## src/rtl/prbs_checker_pkg.sv

```systemverilog
// prbs_checker_pkg -- shared definitions for the PRBS checker and the
// matching LFSR generator model.
//   state_e       : checker state (HUNT, LOCKED)
//   sanitize_tap  : replace a degenerate tap mask (all-zero/all-one) by bit 1
//   prbs_step_f   : one Galois LFSR step, next word from word and tap
// Functions work on MAX_W-bit vectors with a run-time width argument so a
// single definition serves every SIZE up to MAX_W.
package prbs_checker_pkg;

  typedef enum logic {HUNT = 1'b0, LOCKED = 1'b1} state_e;

  localparam int MAX_W = 64;

  function automatic logic [MAX_W-1:0] sanitize_tap(input logic [MAX_W-1:0] tap,
                                                    input int size);
    logic [MAX_W-1:0] mask;
    logic [MAX_W-1:0] t;
    mask = '0;
    for (int b = 0; b < MAX_W; b++)
      if (b < size) mask[b] = 1'b1;
    t = tap & mask;
    if (t == '0 || t == mask) begin
      t    = '0;
      t[1] = 1'b1;
    end
    return t;
  endfunction

  // fb includes the all-zero-below-MSB term so the all-zero word is part of
  // the sequence instead of a lock-up state.
  function automatic logic [MAX_W-1:0] prbs_step_f(input logic [MAX_W-1:0] w,
                                                   input logic [MAX_W-1:0] tap,
                                                   input int size);
    logic [MAX_W-1:0] n;
    logic             low_zero;
    logic             msb;
    logic             fb;
    low_zero = 1'b1;
    msb      = 1'b0;
    for (int b = 0; b < MAX_W; b++) begin
      if (b < size - 1 && w[b]) low_zero = 1'b0;
      if (b == size - 1)        msb      = w[b];
    end
    fb   = msb ^ low_zero;
    n    = '0;
    n[0] = fb;
    for (int b = 1; b < MAX_W; b++)
      if (b < size) n[b] = tap[b] ? (w[b-1] ^ fb) : w[b-1];
    return n;
  endfunction

endpackage

```

## src/rtl/prbs_checker_step.sv

```systemverilog
// prbs_step -- combinational next LFSR word.
//   word_i : current word
//   tap_i  : already-sanitised tap mask
//   next_o : step(word_i)
module prbs_step
  import prbs_checker_pkg::*;
#(
  parameter int SIZE = 8
) (
  input  logic [SIZE-1:0] word_i,
  input  logic [SIZE-1:0] tap_i,
  output logic [SIZE-1:0] next_o
);

  assign next_o = SIZE'(prbs_step_f(MAX_W'(word_i), MAX_W'(tap_i), SIZE));

endmodule

```

## config.mk

```make
export PLATFORM = asap7
export DESIGN_NAME = prbs_step
export DESIGN_NICKNAME = d
export VERILOG_FILES = /design/src/rtl/prbs_checker_pkg.sv /design/src/rtl/prbs_checker_step.sv
export SDC_FILE = /design/constraint.sdc
export NUM_CORES = 1
export LEC_CHECK = 0
export BUFFER_PORTS_ARGS = -buffer_cell BUFx2_ASAP7_75t_R
export CORE_AREA = 1.2 1.2 5.3 5.5
export CORNER = BC
export DETAILED_ROUTE_END_ITERATION = 8
export DIE_AREA = 0 0 6.5 6.7
export GPL_TIMING_DRIVEN = 0
export PLACE_DENSITY_LB_ADDON = 0.25
export SLEW_MARGIN = 30
export SYNTH_ARGS = -nofsm -noshare
export SYNTH_HDL_FRONTEND = slang
export SYNTH_SLANG_ARGS = --single-unit
```

## constraint.sdc

```tcl
# times in ps, capacitances in fF
create_clock -name vclk -period 420
set_input_delay 126 -clock vclk [all_inputs]
set_output_delay 126 -clock vclk [all_outputs]
set_load 1 [all_outputs]
```

==> summary.md, run 1 <==
| Metric | Value |
|---|---|
| Status | complete, no violations |
| Sequential share of power | 0 |
| Area leader, netlist | AOI21x1 |
| RSZ-0062 raised after global routing | no |
| Final worst setup slack | 44.24 ps |
| Area of the mapped netlist | 3.062 um2 |
| Crit Path Max Fanout | 3 |
| Setup Viol. Count Final | 0 |
| YS warnings | 1 |
| Worst hold stages | 3 |
| # IOs | 24 |
| Setup TNS | 0 ps |
| Vias per std cell | 4.036 |
| Sequential cells | 0 |
| Comb pwr share | 1.000 |
| Initial core utilization | 0.1867 |
| Critical path, cell by cell | BUFx2 > OR4x1 > OR3x2 > AO21x1 > XNOR2x1 > BUFx2 |
| Number of unique standard cell types used by synthesis | 14 |
| CP max stage cell | OR3x2 |
| M3 wire len | 28 um |
| Number of core rows | 15 |
| Clock buf count | 0 |
| CORE AREA | 16.40 um2 |
| Synth Area per Inst | ~0.096 um2 |
| Port Buffer Count | 22 |
| GRT overflow | 0 |
| Post-route DRC violation count | 0 |
| Switching power total | 6.279 uW |
| Violation count after the first detailed-routing iteration | 6 |
| P&R area growth vs syn | 80.94% |
| Synthesized instance count | 32 |
| Count of nets after finishing | 72 |
| Critical Path Stages | 6 |
| Hold crit path type | input port to output port |
| GRT Util Overall | 0.02475 |
| Pwr Density | ~2700 nW/um2 |
| Sw Ratio | 0.4221 |
| Routed Antenna Nets | 0 |
| Final WL | 85 um |
| Internal power | 8.594 uW |
| Cts repair resizes | 0 |
| Most common cell on crit path | BUFx2 |
| M2 WL | 37 um |
| Largest net degree at the start of global routing | 9 |
| Full die area | 43.55 um2 |
| Most frequent cells after synthesis | INVx1 (6), AND2x2 (5), AO21x2 (5), AOI21x1 (5), OAI21x1 (2) |
| GP Congestion | 0.4468 |
| Kind of end point of the critical path | output port |
| Crit path DAT | between 200 and 250 ps |
| Critical path type | input port to output port |
| Worst path max stage delay | about 32 ps |
| Final Cell Area | 5.540 um2 |
| Hold_ws | 283.3 ps |
| Final period util | 0.8947 |
| Final hold vios | 0 |
| Slew Viols, Final | 0 |
| Slew headroom | 0.9073 |
| Largest cells by area after synthesis | AOI21x1 (19%), AO21x2 (17%), AND2x2 (14%) |
| Syn nets | 48 |
| Worst vdd ir | 0.0003134 V |
| Routed wire length per instance | 1.012 um |
| Clock power share | 0 |
| WP data required | between 200 and 300 ps |
| Global-route wire length before repair | 143 um |
| Buffers plus inverters on the worst setup path | 2 |
| Drt pass-1 iters | 2 |
| Power Total | between 10 and 15 uW |
| Share of cells above drive strength 1 | 0.6481 |
| Vias in the first global route | roughly 370 |
| CP Launch Type | input port |
| Pre-CTS setup slack | 43.66 ps |
| Period minus WS final | 375.8 ps |
| Postcts setup bufs | 0 |
| Ant diodes | 0 |
| Crit path max-delay family | simple AND/OR/NAND/NOR gates |
| Share of the synthesized area in the top cell type | 0.1905 |
| M4 WL | ~12 um |
| FMAX | around 2700 MHz |
| Chip width | around 6.5 um |
| Seq. cell area | 0 um2 |
| Placed Instance Area | approximately 5.5 um2 |
| Most frequent cell after synthesis | INVx1 |
| MaxCap Viol Count | 0 |
| Slew @ Worst Pin | 29.65 ps |
| Seq/Total Area, Yosys | 0 |
| Hold bufs inserted after CTS | 0 |
| Via count | 339 |
| Hpwl dp | ~80 um |
| Cell leakage power | around 2.8 nW |
| Die H | 6.700 um |
metal layers:
| metal | part of all wire | vias to the layer above | track usage |
|---|---|---|---|
| M1 | - | 151 | - |
| M2 | 0.44 | 156 | 0.05787 |
| M3 | 0.33 | 25 | 0.04268 |
| M4 | 0.14 | 7 | 0.01164 |
| M5 | 0.082 | 0 | 0.009259 |
| M6 | 0 | 0 | 0 |
| M7 | 0 | - | 0 |
placed cells by master, fill, tap and decap left out:
cell type and n:
OAI21x1 2, OR3x2 1, BUFx2 22, AO22x1 1, AND2x2 5, NAND2x2 1
AO21x1 1, OR3x1 1, AOI21x1 5, BUFx4f 1, XNOR2x1 1, OR4x1 1
INVx1 6, NAND2x1 1, AO21x2 5
final timing paths:
check | start | to
min | word_i[5] | next_o[6]
max | word_i[6] | next_o[6]
stage by stage:
step                      utilization  instances
after floorplan                     -         32
after global placement         0.3378         84
after detailed placement       0.3378         84
after CTS                      0.3378         84
after global routing           0.3378         84
final                          0.3378         84
worst min-delay path: stages:
cell     delay [ps]
BUFx2            12
XNOR2x1           6
BUFx2            13
cells by family (layout without fill, tap and decap cells):
logic type	after synthesis	count (layout)	synth area share
compound gates	14	14	0.5048
simple gates	10	10	0.3143
buf+inv	7	29	0.1238
xor+xnor	1	1	0.05714
layout make-up:
type	count	area [um2]
fill	104	10.86
multi-input combinational	25	2.683
timing repair buffer	22	1.604
tap	30	0.8748
inverter	6	0.2624
buffer	1	0.1166
power by group through the flow:
stage                     registers (mW)  clock network [mW]  logic [mW]
after global routing                   0                   0      0.0158
after detailed placement               0                   0      0.0151
final                                  0                   0      0.0149
after floorplan                        0                   0     0.00809
after CTS                              0                   0      0.0152
after global placement                 0                   0      0.0150
Power figures use the tool's default switching activity.
==> inputs of run 2 (changes only) <==
--- a/config.mk
+++ b/config.mk
@@ -6,11 +6,12 @@
 export NUM_CORES = 1
 export LEC_CHECK = 0
 export BUFFER_PORTS_ARGS = -buffer_cell BUFx2_ASAP7_75t_R
-export CORE_AREA = 1.2 1.2 5.3 5.5
+export CORE_AREA = 1 1 5.1 5.3
 export CORNER = BC
 export DETAILED_ROUTE_END_ITERATION = 8
-export DIE_AREA = 0 0 6.5 6.7
+export DIE_AREA = 0 0 6.1 6.3
 export GPL_TIMING_DRIVEN = 0
+export MAX_ROUTING_LAYER = M5
 export PLACE_DENSITY_LB_ADDON = 0.25
 export SLEW_MARGIN = 30
 export SYNTH_ARGS = -nofsm -noshare
==> summary.md, run 2 (synthesized netlist as in run 1, its figures left out) <==
| Metric | Value |
|---|---|
| Crit Path Max Fanout | 3 (unchanged) |
| Critical path type | input port to output port |
| Status | complete, no violations |
| Setup Viol. Count Final | 0 (unchanged) |
| Period minus WS final | 376.5 ps (+0.7649 ps) |
| Vias in the first global route | 378 (+2.7%) |
| Final WL | 84 um (-1.2%) |
| CP max stage cell | OR3x2 |
| Buffers plus inverters on the worst setup path | 2 (unchanged) |
| P&R area growth vs syn | 80.94% (unchanged) |
| Drt pass-1 iters | 2 (unchanged) |
| RSZ-0062 raised after global routing | no |
| Hpwl dp | 77.50 um (-3.5%) |
| Hold bufs inserted after CTS | 0 (unchanged) |
| Count of nets after finishing | 72 (unchanged) |
| Fillers | 97 (-6.7%) |
| Routed Antenna Nets | 0 (unchanged) |
| Full die area | 38.43 um2 (-12%) |
| Setup TNS | 0 ps (unchanged) |
| Via count | 345 (+1.8%) |
| Worst path max stage delay | 32 ps (about the same) |
| GRT Util Overall | 0.03623 (+0.01148) |
| WP data required | 294 ps (about the same) |
| Routed wire length per instance | 1.000 um (-1.2%) |
| Kind of end point of the critical path | output port |
| Worst vdd ir | 0.0003488 V (+11%) |
| Violation count after the first detailed-routing iteration | 5 (-1) |
| Port Buffer Count | 22 (unchanged) |
| Pwr Density | 2689 nW/um2 (+0.17%) |
| Cell leakage power | 2.840 nW (unchanged) |
| Most frequent cells in the layout | BUFx2 (22), INVx1 (6), AND2x2 (5), AOI21x1 (5), AO21x2 (5) |
| Seq. cell area | 0 um2 (unchanged) |
| Initial core utilization | 0.1867 (unchanged) |
| Final hold vios | 0 (unchanged) |
| Post-route DRC violation count | 0 (unchanged) |
| Clock buf count | 0 (unchanged) |
| Chip width | 6.100 um (-6.2%) |
| Most common cell on crit path | BUFx2 |
| Hold crit path type | input port to output port |
| Slew headroom | 0.9073 (about the same) |
| Vias per std cell | 4.107 (+1.8%) |
| GP Congestion | 0.4893 (+9.5%) |
| Cts repair resizes | 0 (unchanged) |
| # IOs | 24 (unchanged) |
| FMAX | 2656 MHz (-0.20%) |
| Commonest non-fill, non-tap cell in the layout | BUFx2 |
| Slew Viols, Final | 0 (unchanged) |
| Postcts setup bufs | 0 (unchanged) |
| Largest net degree at the start of global routing | 9 (unchanged) |
| Sequential cells | 0 (unchanged) |
| Crit path max-delay family | simple AND/OR/NAND/NOR gates |
| Critical path, cell by cell | BUFx2 > OR4x1 > OR3x2 > AO21x1 > XNOR2x1 > BUFx2 |
| Slew @ Worst Pin | 29.67 ps (+0.02097 ps) |
| Ant diodes | 0 (unchanged) |
| Global-route wire length before repair | 147 um (+2.8%) |
| Number of core rows | 15 (unchanged) |
| CP Launch Type | input port |
| MaxCap Viol Count | 0 (unchanged) |
| Die H | 6.300 um (-6.0%) |
| CORE AREA | 16.40 um2 (unchanged) |
| Share of cells above drive strength 1 | 0.6481 (unchanged) |
| Crit path DAT | 251 ps (about the same) |
| GRT overflow | 0 (unchanged) |
| Hold_ws | 283.4 ps (+0.1240 ps) |
| Final period util | 0.8965 (+0.001821) |
==> run 2: cell counts in the layout (fill, tap and decap cells not counted) <==
No cell type changed its count.
==> run 2: final cells by class <==
type	instances	area (um2)	area share
buffer	1	0.1166	0.02105
inverter	6	0.2624	0.04737
multi-input combinational	25	2.683	0.4842
tap	30	0.8748	0.1579
timing repair buffer	22	1.604	0.2895
==> run 2: worst paths after layout <==
path	cells past startpoint	startpoint	to	slack (ps)
setup / recovery	6	word_i[6]	next_o[6]	43
hold / removal	3	word_i[5]	next_o[6]	283
==> run 2: stage by stage <==
step             util  power [mW]  instances  cell area, um2  setup slack, ps
6_report       0.3378     0.01490         84           5.540            43.47
5_1_grt        0.3378     0.01579         84           5.540            39.81
4_1_cts        0.3378     0.01515         84           5.540            43.27
3_5_place_dp   0.3378     0.01512         84           5.540            43.36
3_3_place_gp   0.3378     0.01500         84           5.540            43.52
2_1_floorplan       -    0.008090         32           3.062            72.79
==> run 2: layer usage <==
| layer | track usage | wire length [um] |
|---|---|---|
| M4 | 0.008028 | 12 |
| M2 | 0.07332 | 38 |
| M7 | - | 0 |
| M3 | 0.04882 | 29 |
| M5 | 0.006529 | 4 |
| M6 | - | 0 |
==> run 2: power breakdown <==
part / internal, mW / switching [mW]
Combinational: 0.00859 / 0.00630
Sequential: 0 / 0
Clock: 0 / 0
Total: 0.00859 / 0.00630
==> inputs of run 3 (changes only) <==
--- a/config.mk
+++ b/config.mk
@@ -5,6 +5,7 @@
 export SDC_FILE = /design/constraint.sdc
 export NUM_CORES = 1
 export LEC_CHECK = 0
+export ABC_CLOCK_PERIOD_IN_PS = 420
 export BUFFER_PORTS_ARGS = -buffer_cell BUFx2_ASAP7_75t_R
 export CORE_AREA = 1 1 5.1 5.3
 export CORNER = BC
@@ -13,7 +14,8 @@
 export GPL_TIMING_DRIVEN = 0
 export MAX_ROUTING_LAYER = M5
 export PLACE_DENSITY_LB_ADDON = 0.25
-export SLEW_MARGIN = 30
+export REMOVE_ABC_BUFFERS = 1
+export SLEW_MARGIN = 20
 export SYNTH_ARGS = -nofsm -noshare
 export SYNTH_HDL_FRONTEND = slang
 export SYNTH_SLANG_ARGS = --single-unit
==> summary.md, run 3 (synthesized netlist as in run 1, its figures left out) <==
| Metric | Value |
|---|---|
| FMAX | 2656 MHz (about the same) |
| M2 Use GR | 0.07434 (+0.001018) |
| Hold path start | word_i[5] |
| Slew Viols, Final | 0 (unchanged) |
| Clock power share | 0 (unchanged) |
| Setup TNS | 0 ps (unchanged) |
| Commonest non-fill, non-tap cell in the layout | BUFx2 |
| MaxCap Viol Count | 0 (unchanged) |
| Slew @ Worst Pin | 35.39 ps (+5.720 ps) |
| Final hold vios | 0 (unchanged) |
| Crit path DAT | 250 ps (about the same) |
| WP data required | 294 ps (about the same) |
| Hpwl dp | 75.40 um (-2.7%) |
| Switching power total | 6.315 uW (+0.17%) |
| Port Buffer Count | 23 (+4.5%) |
| Worst path max stage delay | 32 ps (about the same) |
| Cell leakage power | 2.797 nW (-1.5%) |
| Crit. Startpoint | word_i[6] |
| CP max stage cell | OR3x2 |
| Violation count after the first detailed-routing iteration | 0 (-5) |
| Full die area | 38.43 um2 (unchanged) |
| Cts repair resizes | 0 (unchanged) |
| Critical path, cell by cell | BUFx2 > OR4x1 > OR3x2 > AO21x1 > XNOR2x1 > BUFx2 |
| Ant diodes | 0 (unchanged) |
| Kind of end point of the critical path | output port |
| Pwr Density | 2686 nW/um2 (-0.12%) |
| Most common cell on crit path | BUFx2 |
| Sequential cells | 0 (unchanged) |
| Hold crit path type | input port to output port |
| Seq. cell area | 0 um2 (unchanged) |
| Period minus WS final | 376.4 ps (-0.08850 ps) |
| GP Congestion | 0.5097 (+4.2%) |
| Postcts setup bufs | 0 (unchanged) |
| Die H | 6.300 um (unchanged) |
| Comb pwr share | 1.000 (about the same) |
| Share of cells above drive strength 1 | 0.6481 (unchanged) |
| Worst hold stages | 3 (unchanged) |
| Routed Antenna Nets | 0 (unchanged) |
| Sequential share of power | 0 (unchanged) |
| Via count | 344 (-0.29%) |
| Initial core utilization | 0.1867 (unchanged) |
| Hold Path End | next_o[6] |
| GR peak layer | M2 |
| Worst vdd ir | 0.0003340 V (-4.2%) |
| Routed wire length per instance | 1.000 um (unchanged) |
| Drt pass-1 iters | 1 (-1) |
| RSZ-0062 raised after global routing | no |
| Vias in the first global route | 352 (-6.9%) |
| Crit Path Max Fanout | 3 (unchanged) |
| Most frequent cells in the layout | BUFx2 (23), INVx1 (6), AND2x2 (5), AOI21x1 (5), AO21x2 (5) |
| GRT Util Overall | 0.03548 (-0.0007496) |
| Fillers | 104 (+7.2%) |
| CORE AREA | 16.40 um2 (unchanged) |
| Count of nets after finishing | 72 (unchanged) |
| Hold bufs inserted after CTS | 0 (unchanged) |
| GRT overflow | 0 (unchanged) |
| M3 Use GR | 0.04963 (+0.0008137) |
| Clock buf count | 0 (unchanged) |
| Largest net degree at the start of global routing | 9 (unchanged) |
| Chip width | 6.100 um (unchanged) |
| Setup Viol. Count Final | 0 (unchanged) |
| Post-route DRC violation count | 0 (unchanged) |
| Final WL | 84 um (unchanged) |
| Sw Ratio | 0.4277 (+0.004635) |
| Global-route wire length before repair | 141 um (-4.1%) |
| Vias per std cell | 4.095 (-0.29%) |
| Number of core rows | 15 (unchanged) |
| Power Total | 14.76 uW (-0.91%) |
| Internal power | 8.447 uW (-1.7%) |
| Critical path type | input port to output port |
| P&R area growth vs syn | 79.51% |
| CP Launch Type | input port |
| Slew headroom | 0.8894 (-0.01787) |
| Final period util | 0.8963 (about the same) |
| GR Layer Usage M4 | 0.005734 (-0.002294) |
| Status | complete, no violations |
| # IOs | 24 (unchanged) |
## run 3: cell types whose count changed in the layout (fill, tap and decap cells not counted)
cell	change
BUFx2	+1
BUFx4f	-1
## run 3: power by group through the flow
stage                     combinational, mW  clock, mW  sequential [mW]
after floorplan                     0.00715          0                0
after global placement               0.0149          0                0
after detailed placement             0.0149          0                0
after CTS                            0.0149          0                0
after global routing                 0.0156          0                0
final                                0.0148          0                0
## run 3: per-stage QoR
stage	hold WS, ps	cell area [um2]	setup WS (ps)	util	instances
after floorplan	257.8	2.945	72.80	-	31
after global placement	283.5	5.497	43.63	0.3351	84
after detailed placement	283.4	5.497	43.46	0.3351	84
after CTS	283.5	5.497	43.37	0.3351	84
after global routing	284.4	5.497	39.84	0.3351	84
final	283.3	5.497	43.56	0.3351	84
## run 3: routing by layer
layer / part of all wire / wire length [um]
M7: 0 / 0
M6: 0 / 0
M5: 0.024 / 2
M4: 0.13 / 11
M3: 0.36 / 30
M2: 0.46 / 39
## run 3: worst max path at each step
stage / to / depth (start not counted) / slack [ps]
6_report: next_o[6] / 6 / 44
2_1_floorplan: next_o[6] / 4 / 73
3_5_place_dp: next_o[6] / 6 / 43
4_1_cts: next_o[6] / 6 / 43
3_3_place_gp: next_o[6] / 6 / 44
5_1_grt: next_o[6] / 6 / 40
## run 3: final cells by class
class | count | area, um2 | share of cell area
repair buffers | 23 | 1.677 | 0.3050
multi-input cells | 25 | 2.683 | 0.4881
inverters | 6 | 0.2624 | 0.04775
well taps | 30 | 0.8748 | 0.1592
## run 3: critical path, delay by kind of cell
kind            cells  cell delay, ps
buf+inv             2              28
compound gates      1              20
xor+xnor            1              15
simple gates        2              61
